===== config.mk =====
export PLATFORM = asap7
export DESIGN_NAME = bcd_updown_counter_flat
export DESIGN_NICKNAME = d
export VERILOG_FILES = /design/src/rtl/bcd_updown_counter_pkg.sv /design/src/rtl/bcd_updown_counter_if.sv /design/src/rtl/bcd_updown_counter_digit.sv /design/src/rtl/bcd_updown_counter.sv /design/src/flat_wrapper.sv
export SDC_FILE = /design/constraint.sdc
export NUM_CORES = 1
export LEC_CHECK = 0
export ABC_AREA = 0
export BUFFER_PORTS_ARGS = -buffer_cell BUFx2_ASAP7_75t_R
export CAP_MARGIN = 20
export CORE_MARGIN = 1
export CORE_UTILIZATION = 40
export CORNER = BC
export DETAILED_ROUTE_END_ITERATION = 8
export HOLD_SLACK_MARGIN = 8.0
export PLACE_DENSITY = 0.69
export SKIP_CTS_REPAIR_TIMING = 1
export SLEW_MARGIN = 5
export SYNTH_ARGS = -nofsm -noshare
export SYNTH_HDL_FRONTEND = slang
export SYNTH_HIERARCHICAL = 1
export SYNTH_MINIMUM_KEEP_SIZE = 0
export SYNTH_SLANG_ARGS = --single-unit

===== constraint.sdc =====
# times in ps, capacitances in fF
create_clock -name clk -period 575 [get_ports clk]
set_clock_uncertainty 10 [all_clocks]
set_input_delay 115 -clock clk [delete_from_list [all_inputs] [get_ports clk]]
set_output_delay 115 -clock clk [all_outputs]
set_load 10 [all_outputs]

===== src/rtl/bcd_updown_counter_pkg.sv =====
// Shared BCD nibble type, digit limits and validity check for the up/down counter.
package bcd_pkg;

  localparam logic [3:0] BCD_MAX = 4'd9;
  localparam logic [3:0] BCD_MIN = 4'd0;

  typedef logic [3:0] bcd_t;

  function automatic logic bcd_valid(input bcd_t nibble);
    return (nibble <= BCD_MAX);
  endfunction

endpackage


===== src/rtl/bcd_updown_counter_if.sv =====
// Control/data bundle of the BCD up/down counter; master drives control, slave returns state.
interface bcd_updown_counter_if #(
  parameter int DIGITS = 2
);

  logic                  en;
  logic                  up;
  logic                  load;
  logic [4*DIGITS-1:0]   load_val;
  logic [4*DIGITS-1:0]   count;
  logic                  tc;
  logic                  err;

  modport master (
    output en, up, load, load_val,
    input  count, tc, err
  );

  modport slave (
    input  en, up, load, load_val,
    output count, tc, err
  );

endinterface


===== src/rtl/bcd_updown_counter_digit.sv =====
// One BCD digit: load with invalid-nibble scrub, or step up/down with carry/borrow out.
module bcd_digit
  import bcd_pkg::*;
(
  input  logic clk,
  input  logic rst,
  input  logic step_in,
  input  logic up,
  input  logic load,
  input  bcd_t load_nib,
  output bcd_t nib,
  output logic step_out,
  output logic inv
);

  bcd_t nib_reg;
  bcd_t nib_next;

  always_comb begin
    nib_next = nib_reg;
    if (load) begin
      nib_next = bcd_valid(load_nib) ? load_nib : BCD_MIN;
    end else if (step_in) begin
      if (up) begin
        nib_next = (nib_reg == BCD_MAX) ? BCD_MIN : nib_reg + 4'd1;
      end else begin
        nib_next = (nib_reg == BCD_MIN) ? BCD_MAX : nib_reg - 4'd1;
      end
    end
  end

  always_ff @(posedge clk or posedge rst) begin
    if (rst) begin
      nib_reg <= BCD_MIN;
    end else begin
      nib_reg <= nib_next;
    end
  end

  // The next digit steps only when this one rolls over in the current direction.
  assign step_out = step_in & (up ? (nib_reg == BCD_MAX) : (nib_reg == BCD_MIN));
  assign inv      = load & ~bcd_valid(load_nib);
  assign nib      = nib_reg;

endmodule


===== src/rtl/bcd_updown_counter.sv =====
// Multi-digit BCD up/down counter with load, terminal-count pulse and sticky invalid-load flag.
// Define BCD_SAT_EN to saturate at all-9s / all-0s instead of wrapping.
module bcd_updown_counter
  import bcd_pkg::*;
#(
  parameter int DIGITS = 2
) (
  input logic               clk,
  input logic               rst,
  bcd_updown_counter_if.slave bus
);

  bcd_t                nib [DIGITS];
  logic [DIGITS:0]     step;
  logic [DIGITS-1:0]   inv;
  logic [4*DIGITS-1:0] count_w;
  logic                tc_reg;
  logic                tc_next;
  logic                err_reg;
  logic                err_next;

  generate
    for (genvar gi = 0; gi < DIGITS; gi++) begin : g_digit
      bcd_digit u_digit (
        .clk      (clk),
        .rst      (rst),
        .step_in  (step[gi]),
        .up       (bus.up),
        .load     (bus.load),
        .load_nib (bus.load_val[4*gi +: 4]),
        .nib      (nib[gi]),
        .step_out (step[gi+1]),
        .inv      (inv[gi])
      );
      assign count_w[4*gi +: 4] = nib[gi];
    end
  endgenerate

`ifdef BCD_SAT_EN
  logic [DIGITS-1:0] at_lim;
  logic              limit;

  generate
    for (genvar gi = 0; gi < DIGITS; gi++) begin : g_lim
      assign at_lim[gi] = (nib[gi] == (bus.up ? BCD_MAX : BCD_MIN));
    end
  endgenerate

  assign limit   = &at_lim;
  // Blocking the chain at digit 0 keeps the final carry low, so tc reports the blocked step.
  assign step[0] = bus.en & ~limit;
  assign tc_next = ~bus.load & ((bus.en & limit) | step[DIGITS]);
`else
  assign step[0] = bus.en;
  assign tc_next = ~bus.load & step[DIGITS];
`endif

  assign err_next = err_reg | (|inv);

  always_ff @(posedge clk or posedge rst) begin
    if (rst) begin
      tc_reg  <= 1'b0;
      err_reg <= 1'b0;
    end else begin
      tc_reg  <= tc_next;
      err_reg <= err_next;
    end
  end

  assign bus.count = count_w;
  assign bus.tc    = tc_reg;
  assign bus.err   = err_reg;

endmodule


===== src/flat_wrapper.sv =====
// flat-port wrapper written by rule: the top's interface ports become plain ports
module bcd_updown_counter_flat import bcd_pkg::*;
#(
  parameter int DIGITS = 2
)
  (clk, rst, bus_en, bus_up, bus_load, bus_load_val, bus_count, bus_tc, bus_err);
  bcd_updown_counter_if #(.DIGITS(DIGITS)) bus_i ();
  input logic clk;
  input logic rst;
  input wire logic [$bits(bus_i.en)-1:0] bus_en;
  input wire logic [$bits(bus_i.up)-1:0] bus_up;
  input wire logic [$bits(bus_i.load)-1:0] bus_load;
  input wire logic [$bits(bus_i.load_val)-1:0] bus_load_val;
  output wire logic [$bits(bus_i.count)-1:0] bus_count;
  output wire logic [$bits(bus_i.tc)-1:0] bus_tc;
  output wire logic [$bits(bus_i.err)-1:0] bus_err;
  assign bus_i.en = bus_en;
  assign bus_i.up = bus_up;
  assign bus_i.load = bus_load;
  assign bus_i.load_val = bus_load_val;
  assign bus_count = bus_i.count;
  assign bus_tc = bus_i.tc;
  assign bus_err = bus_i.err;
  bcd_updown_counter #(.DIGITS(DIGITS)) u_core (.clk(clk), .rst(rst), .bus(bus_i));
endmodule

Yosys cells after proc, flatten, opt, wreduce, memory -nomap -nowiden. Cells that the tools add are included.

Input bits: 13. Register bits after elaboration: 10. Output and inout bits: 10. Word-level logic and storage cells: 40.

Add/sub/neg operators: 4. Bitwise gates (word level): 9. Reduce and logical (&&, ||, !) cells: 5. Magnitude comparators: 2. Multiplexer cells: 14. Eq/ne operators: 2.

Operators by type and width (number): two-way mux 4 bit (12); adder 4 x 1 -> 4 bit (second input constant) (2); == test 4 bit (second input constant) (2); less-or-equal comparator 4 bit (second input constant) (2); zero test 4 bit (2); subtractor 4 x 1 -> 4 bit (second input constant) (2); bitwise AND 1 bit (5); nonzero test 2 bit (2); inverter 1 bit (3); two-way mux 1 bit (2); OR reduction 2 bit (1); bitwise OR 1 bit (1).

Longest topological paths before layout. Gate-level depths: netlist (run 1).

Word-level depth: 5. Mapped depth: 7. Mapped depth without buffers: 6.

Cells and area by module. The synthesis (run 1) kept the hierarchy.

Modules (own cells, without submodules): bcd_digit (instances 2, seq. area each 1.516 µm², cells each 53, area each 6.313 µm²); bcd_updown_counter (instances 1, seq. area each 0.758 µm², cells each 9, area each 1.196 µm²).

Worst setup path after synthesis (run 1). OpenSTA, ideal clock, no wires.

Path type: input -> register. Start: input port bus_up. End: register u_core.g_digit[1].u_digit.nib_reg[3]. Buffers on the path: 0. Setup time: 4.9 ps. Data required time: 560.1 ps. Setup slack: 318.5 ps. Data arrival time: 241.6 ps. Stages: 6. Path through: INVx1 > OR4x2 > AOI211x1 > INVx1 > OR5x1 > AND4x2.

Cells in the longest elaborated chain, start to end: 3. Elaborated cells between the ends (all ways): 6. Classes of those cells: mux: 4; bitwise: 1; reduce/logical: 1.

RTL lines: start, declared (line flat_wrapper.sv:11) `input wire logic [$bits(bus_i.up)-1:0] bus_up;`; two-way mux 1 bit (line bcd_updown_counter_digit.sv:41) `assign step_out = step_in & (up ? (nib_reg == BCD_MAX) : (nib_reg == BCD_MIN));`; bitwise AND 1 bit (line bcd_updown_counter_digit.sv:41); named net u_core.step[1] (line bcd_updown_counter.sv:14) `logic [DIGITS:0] step;`; nonzero test 2 bit (no source line); end signal, assigned (line bcd_updown_counter_digit.sv:36) `nib_reg <= nib_next;`; end, declared (line bcd_updown_counter_digit.sv:16) `bcd_t nib_reg;`.

The timed path passes the listed nets, and every way through them passes these cells. The select of a mux whose other input is x is not followed. A chain may end at the register's enable or synchronous reset.

Final worst setup path (run 1). Ends and elaborated chain as after synthesis.

==> impl_results.md, run 1 <==
- Num ports: 23
- Final hold slack: ~47 ps
- DRT Pass-1 Iters: 3
- Post-route ant nets: 0
- Vias per cell: 6.060
- First-pass GRT wire length: 452 um
- Die Ht: 7.878 um
- Number of nets in the layout: 154
- Synth area leaders: DFFASRHQNx1 (27%), AO21x1 (8.9%), NOR2x1 (6.3%)
- CP arrival: 286 ps
- RSZ-0062 raised after global routing: no
- R2r setup slk: 358 ps
- WS Path Type: in2reg
- Final WS setup: 304.3 ps
- # rows: 21
- Wl on M2: 94 um
- Leak: 8.624 nW
- Area Growth Syn to Fin: 18.35%
- Post-synthesis cell type count: 27
- Pins Over Slew Limit: 0
- Fraction of layout cells with a size suffix above 1: 0.4071
- Total track usage: 0.05734
- Crit-path max FO: 12
- Placed instance area: ~16 um2
- Hold crit path type: reg2reg
- CTS tree: done
- Buffers added on ports: 22
- Worst endpoint required time: 591 ps
- Clock latency on the worst-skew pair: 29 ps
- DRC Markers: 0
- Final Hold Fails: 0
- CP endpoint kind: register
- Root Buffer: BUFx2
- H-tree depth: 1
- Synth Instances: 115
- Relative slew slack: 0.7887
- Least-Margin Pin Slew: 67.60 ps
- CP startpoint kind: input port
- Number of max-cap violations: 0
- Core area: 33.07 um2
- Layout Cells excl Fill: 182
- ANT cells: 0
- Commonest non-fill, non-tap cell in the layout: BUFx2
- Die area: 62.06 um2
- Mean area per synthesized cell: 0.1202 um2
- Max FFs per register: 8
- Total Neg Setup Slack: 0 ps
- Fin util: 0.4947
- Top cell type's share of synthesized area: 0.2743
- Maximum VDD drop: 2712 uV
- Worst hold endpoint: u_core/bus.err$_DFF_PP0_
- FF+latch count, synth: 10
- Die Wd: 7.878 um
- Detail Placement HPWL: roughly 220 um
- Cells after DPL: between 150 and 200
- CTS max path bufs: 2
- Fmax: between 3 and 4 GHz
- Tmin final: 270.7 ps
- Via Count: 1103
- Outcome: finished, final reports clean
- Vias in the first global route: ~1100
- WL M4: between 20 and 25 um
- R2R cell count: 6
- Gpl congestion: roughly 0.49
- R2R Path End: u_core/g_digit[1].u_digit/nib[3]$_DFFE_PP0P_
- Synth warn: 35
- Final period util: 0.4709
- Power density over the cells: around 6200 nW/um2
- Setup violations, final: 0
- Register area share after synthesis: 0.2743
- Synth Cell Area: between 10 and 15 um2
- Overflow after GRT: 0
- CTS buffer count: 3
- Clk slew on worst S/H paths: roughly 14 ps
- Synth area leader: DFFASRHQNx1
- M3 routed wirelength: 134 um
- Design Area, Final: 16.36 um2
- Final Power: roughly 100 uW
- Initial core utilization: 0.4180
- RR Startpoint: u_core/g_digit[0].u_digit/nib[0]$_DFFE_PP0P_
- Hold path depth: 2
- Initial drt markers: 21
- Final wirelength: 268 um
- Largest net degree at the start of global routing: 18
- Wire length per cell: between 1 and 1.5 um
- Place WS: 275.1 ps
- Most frequent cells in the layout: BUFx2 (25), AO21x1 (14), INVx1 (13)
- Hold path startpoint: u_core/bus.err$_DFF_PP0_
- CTS sink count: 10
==> cells by family after synthesis <==
group / count (synthesis) / synth area share
flops: 10 / 0.2743
xor+xnor: 6 / 0.07173
other cells: 3 / 0.009494
simple gates: 42 / 0.3006
compound gates: 24 / 0.1814
buf+inv: 30 / 0.1624
==> power by group <==
part / internal [mW] / leakage (nW) / switching [mW] / total, mW
Clock: 0.0147 / 0.283 / 0.00902 / 0.0238
Sequential: 0.0235 / 1.14 / 0.00766 / 0.0312
Combinational: 0.0200 / 7.21 / 0.0265 / 0.0465
Total: 0.0583 / 8.62 / 0.0432 / 0.101
==> worst max-delay path by stage <==
stage	slack (ps)	startpoint	depth (start not counted)	to
4_1_cts	306	bus_up	7	u_core/g_digit[1].u_digit/nib[3]$_DFFE_PP0P_
2_1_floorplan	319	bus_up	6	u_core/g_digit[1].u_digit/nib[3]$_DFFE_PP0P_
6_report	304	bus_up	7	u_core/g_digit[1].u_digit/nib[3]$_DFFE_PP0P_
3_3_place_gp	280	bus_up	7	u_core/g_digit[1].u_digit/nib[3]$_DFFE_PP0P_
5_1_grt	299	bus_up	7	u_core/g_digit[1].u_digit/nib[3]$_DFFE_PP0P_
3_5_place_dp	275	bus_up	7	u_core/g_digit[1].u_digit/nib[3]$_DFFE_PP0P_
==> Yosys cell counts <==
cell         instances
AND2x2               3
AND3x1               4
AND4x1               4
AND4x2               6
AO21x1              14
AO32x1               2
AOI211x1             2
AOI21x1              2
BUFx3                2
BUFx4f               2
BUFx6f               4
DFFASRHQNx1         10
INVx1               13
INVx2                4
INVx3                3
INVx6                2
NOR2x1              10
OAI21x1              4
OR2x2                2
OR3x1                2
OR3x2                3
OR4x1                2
OR4x2                4
OR5x1                2
TIEHIx1              3
XNOR2x1              2
XNOR2x2              4
==> critical path, stage by stage <==
cell and delay (ps):
BUFx2 23, INVx1 17, OR4x2 35, AOI211x1 27
INVx1 18, OR5x1 33, AND4x2 15
==> per-layer routing <==
layer | track usage | part of all wire
M2 | 0.1288 | 0.35
M3 | 0.1160 | 0.50
M4 | 0.007639 | 0.090
M5 | 0.02810 | 0.052
M6 | 0 | 0
M7 | 0 | 0
==> cell type report <==
class	count	area (um2)
inverters	22	1.254
repair buffers	22	1.604
clock buffers	4	0.3937
tie cells	10	0.4374
fillers	195	16.71
flip-flops and latches	10	3.791
well taps	42	1.225
multi-input cells	72	7.655
Note: power is estimated with default switching activity, not from simulation.
==> run 2, diff against run 1 <==
clock period = 260 ps   (was 575 ps; I/O delays follow)
==> run 2 against run 1 <==
Net effect:
- critical endpoint unchanged
- sequential power increased by 120%
- final area decreased by 1.1%
- sequential share of layout area up 0.25 points
- largest cell class unchanged
- critical path depth down 1
- via count up 1.1%
- largest power group unchanged
- worst setup slack got worse by 260 ps
- global-route usage is 0.086 points lower
==> impl_results.md, run 2 (synthesized netlist as in run 1, its figures left out) <==
- Outcome: finished, final reports clean
- Pins Over Slew Limit: 0 (unchanged)
- Most frequent cells in the layout: BUFx2 (25), AO21x1 (14), INVx1 (13)
- CTS sink count: 10 (unchanged)
- Die Ht: 7.878 um (unchanged)
- Fin util: 0.4894 (-0.005291)
- Final wirelength: 266 um (-0.75%)
- Crit-path max FO: 8 (-4)
- H-tree depth: 1 (unchanged)
- Final period util: 0.8342
- Die area: 62.06 um2 (unchanged)
- Initial drt markers: 12 (-43%)
- First-pass GRT wire length: 433 um (-4.2%)
- DRT Pass-1 Iters: 2 (-1)
- Number of max-cap violations: 0 (unchanged)
- Total Neg Setup Slack: 0 ps (unchanged)
- Gpl congestion: 0.4829 (-0.80%)
- R2R cell count: 6 (unchanged)
- Post-route ant nets: 0 (unchanged)
- Clock latency on the worst-skew pair: 28 ps (about the same)
- Vias per cell: 6.160 (+1.6%)
- DRC Markers: 0 (unchanged)
- CP startpoint kind: register
- Slowest Stage Delay on Critical Path: 65 ps (+30 ps)
- Least-Margin Pin Slew: 69.93 ps (+2.325 ps)
- Max FFs per register: 8 (unchanged)
- Total track usage: 0.05648 (-0.0008554)
- Setup violations, final: 0 (unchanged)
- CP endpoint kind: register
- Fmax: 4.610 GHz
- Num ports: 23 (unchanged)
- Power density over the cells: 12710 nW/um2 (+100%)
- # rows: 21 (unchanged)
- Tmin final: 216.9 ps
- Largest net degree at the start of global routing: 18 (unchanged)
- Detail Placement HPWL: 220.1 um (-0.95%)
- Buffers added on ports: 22 (unchanged)
- R2r setup slk: 43 ps (-315 ps)
- Final Power: 205.8 uW (+100%)
- Sequential cell area: 3.791 um2 (unchanged)
- Leak: 8.472 nW (-1.8%)
- Hold crit path type: in2async
- Core area: 33.07 um2 (unchanged)
- Initial core utilization: 0.4180 (unchanged)
- CP arrival: 222 ps (-64 ps)
- Cells after DPL: 178 (unchanged)
- Overflow after GRT: 0 (unchanged)
- R2R Path End: u_core/g_digit[1].u_digit/nib[3]$_DFFE_PP0P_
- Final hold slack: 12.32 ps (-35.15 ps)
- Layout Cells excl Fill: 181 (-0.55%)
- Fillers: 199 (+2.1%)
- Relative slew slack: 0.7815 (-0.007267)
- Commonest non-fill, non-tap cell in the layout: BUFx2
- Setup crit start: u_core/g_digit[0].u_digit/nib[0]$_DFFE_PP0P_
- RR Startpoint: u_core/g_digit[0].u_digit/nib[0]$_DFFE_PP0P_
- Number of nets in the layout: 154 (unchanged)
- Wire length per cell: 1.470 um (-0.20%)
- CTS tree: done
- Worst endpoint required time: 265 ps (-325 ps)
- ANT cells: 0 (unchanged)
- Crit path to: u_core/g_digit[1].u_digit/nib[3]$_DFFE_PP0P_
- Vias in the first global route: 1035 (-4.3%)
- CP cell instances: INVx2 -> OR4x1 -> AOI211x1 -> INVx1 -> OR5x1 -> AND4x2
- Root Buffer: BUFx2
- CTS buffer count: 3 (unchanged)
- CTS max path bufs: 2 (unchanged)
- RSZ-0062 raised after global routing: no
- Fraction of layout cells with a size suffix above 1: 0.4029 (-0.004265)
- Clk slew on worst S/H paths: 13 ps (about the same)
- Multi-input combinational cell area: 7.655 um2 (unchanged)
- Final Hold Fails: 0 (unchanged)
- Die Wd: 7.878 um (unchanged)
- Via Count: 1115 (+1.1%)
- Area Growth Syn to Fin: 17.09%
- Maximum VDD drop: 4778 uV (+76%)
- WS Path Type: reg2reg
- Critical-path top delay cell: DFFASRHQNx1
-- run 2: power breakdown --
group | total, mW | internal, mW | switching, mW
clock network | 0.0336 | 0.0155 | 0.0181
logic | 0.103 | 0.0443 | 0.0587
registers | 0.0691 | 0.0521 | 0.0169
-- run 2: stage by stage --
stage	instance area, um2	worst slack (ps)
finish	16.18	43.10
global route	16.18	38.48
CTS	16.18	45.51
detailed placement	15.97	23.77
global placement	15.97	27.53
floorplan	14.13	51.83
-- run 2: critical path, delay by kind of cell (launching register included) --
family / cells / cell delay (ps)
compound gates: 1 / 29
buf+inv: 2 / 34
flops: 1 / 65
simple gates: 3 / 62
-- run 2: per-layer routing --
layer	share of wire	up-vias	GRT usage	wire, um
M5	0.056	0	0.02954	15
M2	0.36	582	0.1263	95
M4	0.090	20	0.01042	24
M6	0	0	0	0
M3	0.49	90	0.1112	131
M1	-	423	-	-
M7	0	-	0	0
-- run 2: worst min-delay path by stage --
stage	from	end	slack, ps	depth (start not counted)
after floorplan	rst	u_core/bus.err$_DFF_PP0_	29	1
after global placement	rst	u_core/bus.err$_DFF_PP0_	45	2
after detailed placement	rst	u_core/bus.err$_DFF_PP0_	46	2
after CTS	rst	u_core/bus.tc$_DFF_PP0_	12	2
after global routing	rst	u_core/bus.err$_DFF_PP0_	11	2
final	rst	u_core/bus.tc$_DFF_PP0_	12	2
-- run 2: final cells by class --
cell class	instances	share of cell area
inverters	22	0.07748
repair buffers	22	0.09910
multi-input cells	72	0.4730
clock buffers	3	0.01351
tie cells	10	0.02703
well taps	42	0.07568
flip-flops and latches	10	0.2342
==> run 3, diff against run 2 <==
clock period = 215 ps   (was 260 ps; I/O delays follow)
==> run 3 against run 2 <==
Net effect:
- via count is 0.18% higher
- wire length is 4.5% higher
- utilization is 1.8 points higher
- sequential power is 16% higher
- hold slack better by 2.4 ps
- combinational power is 28% higher
- register-to-register slack worse by 19 ps
- global-route usage is 0.33 points higher
- flip-flop and latch count stayed put
- final cell count is 3.3% higher
- power is 34% higher
- worst setup slack worse by 21 ps
- critical endpoint is now bus_count[1]
==> impl_results.md, run 3 (synthesized netlist as in run 1, its figures left out) <==
- CTS tree: done
- CP endpoint kind: output port
- Psw: 116.5 uW (+24%)
- Clk slew on worst S/H paths: 15 ps (+2 ps)
- Core area: 33.07 um2 (unchanged)
- RSZ-0062 raised after global routing: no
- Buffers added on ports: 22 (unchanged)
- Final Power: 275.8 uW (+34%)
- Die Ht: 7.878 um (unchanged)
- Final Hold Fails: 0 (unchanged)
- WS Path Type: reg2out
- Final wirelength: 278 um (+4.5%)
- Place WS: 18.50 ps (-5.271 ps)
- Largest net degree at the start of global routing: 18 (unchanged)
- DRT Pass-1 Iters: 2 (unchanged)
- CTS max path bufs: 2 (unchanged)
- Area Growth Syn to Fin: 21.41%
- Max FFs per register: 8 (unchanged)
- Clock latency on the worst-skew pair: 29 ps (about the same)
- Seq pwr share: 0.292 (-0.044)
- Outcome: finished, final reports clean
- Sw Ratio: 0.4224 (-0.03341)
- Least-Margin Pin Slew: 66.57 ps (-3.352 ps)
- Number of max-cap violations: 0 (unchanged)
- Tmin final: 193.0 ps
- CP startpoint kind: register
- Die area: 62.06 um2 (unchanged)
- Vias in the first global route: 1065 (+2.9%)
- Design Area, Final: 16.78 um2 (+3.7%)
- Power density over the cells: 16440 nW/um2 (+29%)
- Fillers: 208 (+4.5%)
- Fmax: 5.180 GHz
- CTS sink count: 10 (unchanged)
- Vias per cell: 5.973 (-3.0%)
- Most frequent cells in the layout: BUFx2 (26), AO21x1 (14), INVx1 (13)
- Setup violations, final: 0 (unchanged)
- Cells after DPL: 182 (+2.2%)
- DRC Markers: 0 (unchanged)
- ANT cells: 0 (unchanged)
- Root Buffer: BUFx2
- Final WS setup: 21.95 ps (-21.15 ps)
- Clock share of power: 0.231 (+0.067)
- Relative slew slack: 0.7920 (+0.01048)
- # rows: 21 (unchanged)
- Overflow after GRT: 0 (unchanged)
- R2R cell count: 6 (unchanged)
- Layout Cells excl Fill: 187 (+3.3%)
- Total track usage: 0.05974 (+0.003258)
- RR Startpoint: u_core/g_digit[0].u_digit/nib[0]$_DFFE_PP0P_
- H-tree depth: 1 (unchanged)
- Commonest non-fill, non-tap cell in the layout: BUFx2
- M2 usage: 0.1361 (+0.009879)
- Wire length per cell: 1.487 um (+1.2%)
- M4 GRT Util: 0.01042 (unchanged)
- Crit-path max FO: 6 (-2)
- Placed instance area: 16.32 um2 (+2.2%)
- Number of nets in the layout: 159 (+3.2%)
- Final period util: 0.8979
- Post-route ant nets: 0 (unchanged)
- Internal Power: 159.3 uW (+42%)
- Detail Placement HPWL: 228.6 um (+3.9%)
- Total Neg Setup Slack: 0 ps (unchanged)
- Maximum VDD drop: 7319 uV (+53%)
- Initial drt markers: 14 (+2)
- CTS buffer count: 3 (unchanged)
- Die Wd: 7.878 um (unchanged)
- GR peak layer: M2
- Comb pwr share: 0.477 (-0.024)
- Gpl congestion: 0.4884 (+1.1%)
- Worst endpoint required time: 162 ps (-103 ps)
- M3 Use GR: 0.1165 (+0.005319)
- Leak: 8.972 nW (+5.9%)
- First-pass GRT wire length: 459 um (+6.0%)
- Final hold slack: 14.75 ps (+2.437 ps)
- Hold crit path type: in2async
- Initial core utilization: 0.4180 (unchanged)
- Fraction of layout cells with a size suffix above 1: 0.4276 (+0.02471)
- R2r setup slk: 24 ps (-19 ps)
- Fin util: 0.5075 (+0.01808)
- Via Count: 1117 (+0.18%)
- R2R Path End: u_core/g_digit[1].u_digit/nib[1]$_DFFE_PP0P_
- CP arrival: 140 ps (-82 ps)
- Pins Over Slew Limit: 0 (unchanged)
- Num ports: 23 (unchanged)
==> run 3: cell count changes in the layout (fill, tap and decap cells not counted) <==
cell | previous run | this run
BUFx8 | 0 | 1
BUFx2 | 25 | 26
BUFx3 | 0 | 4
==> run 3: worst max-delay path: stages, from the launching register on <==
cell and delay [ps]:
DFFASRHQNx1 67, INVx6 13, BUFx2 28
==> run 3: power by group through the flow <==
stage,sequential [mW],clock [mW],combinational [mW]
after detailed placement,0.0813,0,0.131
final,0.0805,0.0637,0.132
after global placement,0.0815,0,0.130
after floorplan,0.0686,0,0.130
after CTS,0.0804,0.0648,0.131
after global routing,0.0809,0.0668,0.136
==> run 3: routing by layer <==
| metal | wire (um) | vias to the layer above |
|---|---|---|
| M7 | 0 | - |
| M6 | 0 | 0 |
| M3 | 131 | 69 |
| M1 | - | 435 |
| M2 | 105 | 595 |
| M4 | 24 | 18 |
| M5 | 16 | 0 |
==> run 3: final cells by class <==
class | count | area (um2) | share of cell area
clock buffer | 4 | 0.3937 | 0.02346
inverter | 22 | 1.254 | 0.07472
multi-input combinational | 72 | 7.655 | 0.4561
sequential | 10 | 3.791 | 0.2259
tap | 42 | 1.225 | 0.07298
tie | 10 | 0.4374 | 0.02606
timing repair buffer | 27 | 2.027 | 0.1208
==> run 3: worst max path at each step <==
| stage | cells past startpoint | startpoint | slack, ps | to |
|---|---|---|---|---|
| global placement | 7 | bus_up | 20 | u_core/g_digit[1].u_digit/nib[3]$_DFFE_PP0P_ |
| global route | 2 | u_core/g_digit[1].u_digit/nib[2]$_DFFE_PP0P_ | 19 | bus_count[6] |
| CTS | 2 | u_core/g_digit[0].u_digit/nib[1]$_DFFE_PP0P_ | 23 | bus_count[1] |
| floorplan | 7 | u_core/g_digit[0].u_digit/nib[0]$_DFFE_PP0P_ | 7 | u_core/g_digit[1].u_digit/nib[3]$_DFFE_PP0P_ |
| finish | 2 | u_core/g_digit[0].u_digit/nib[1]$_DFFE_PP0P_ | 22 | bus_count[1] |
| detailed placement | 7 | bus_up | 18 | u_core/g_digit[1].u_digit/nib[3]$_DFFE_PP0P_ |
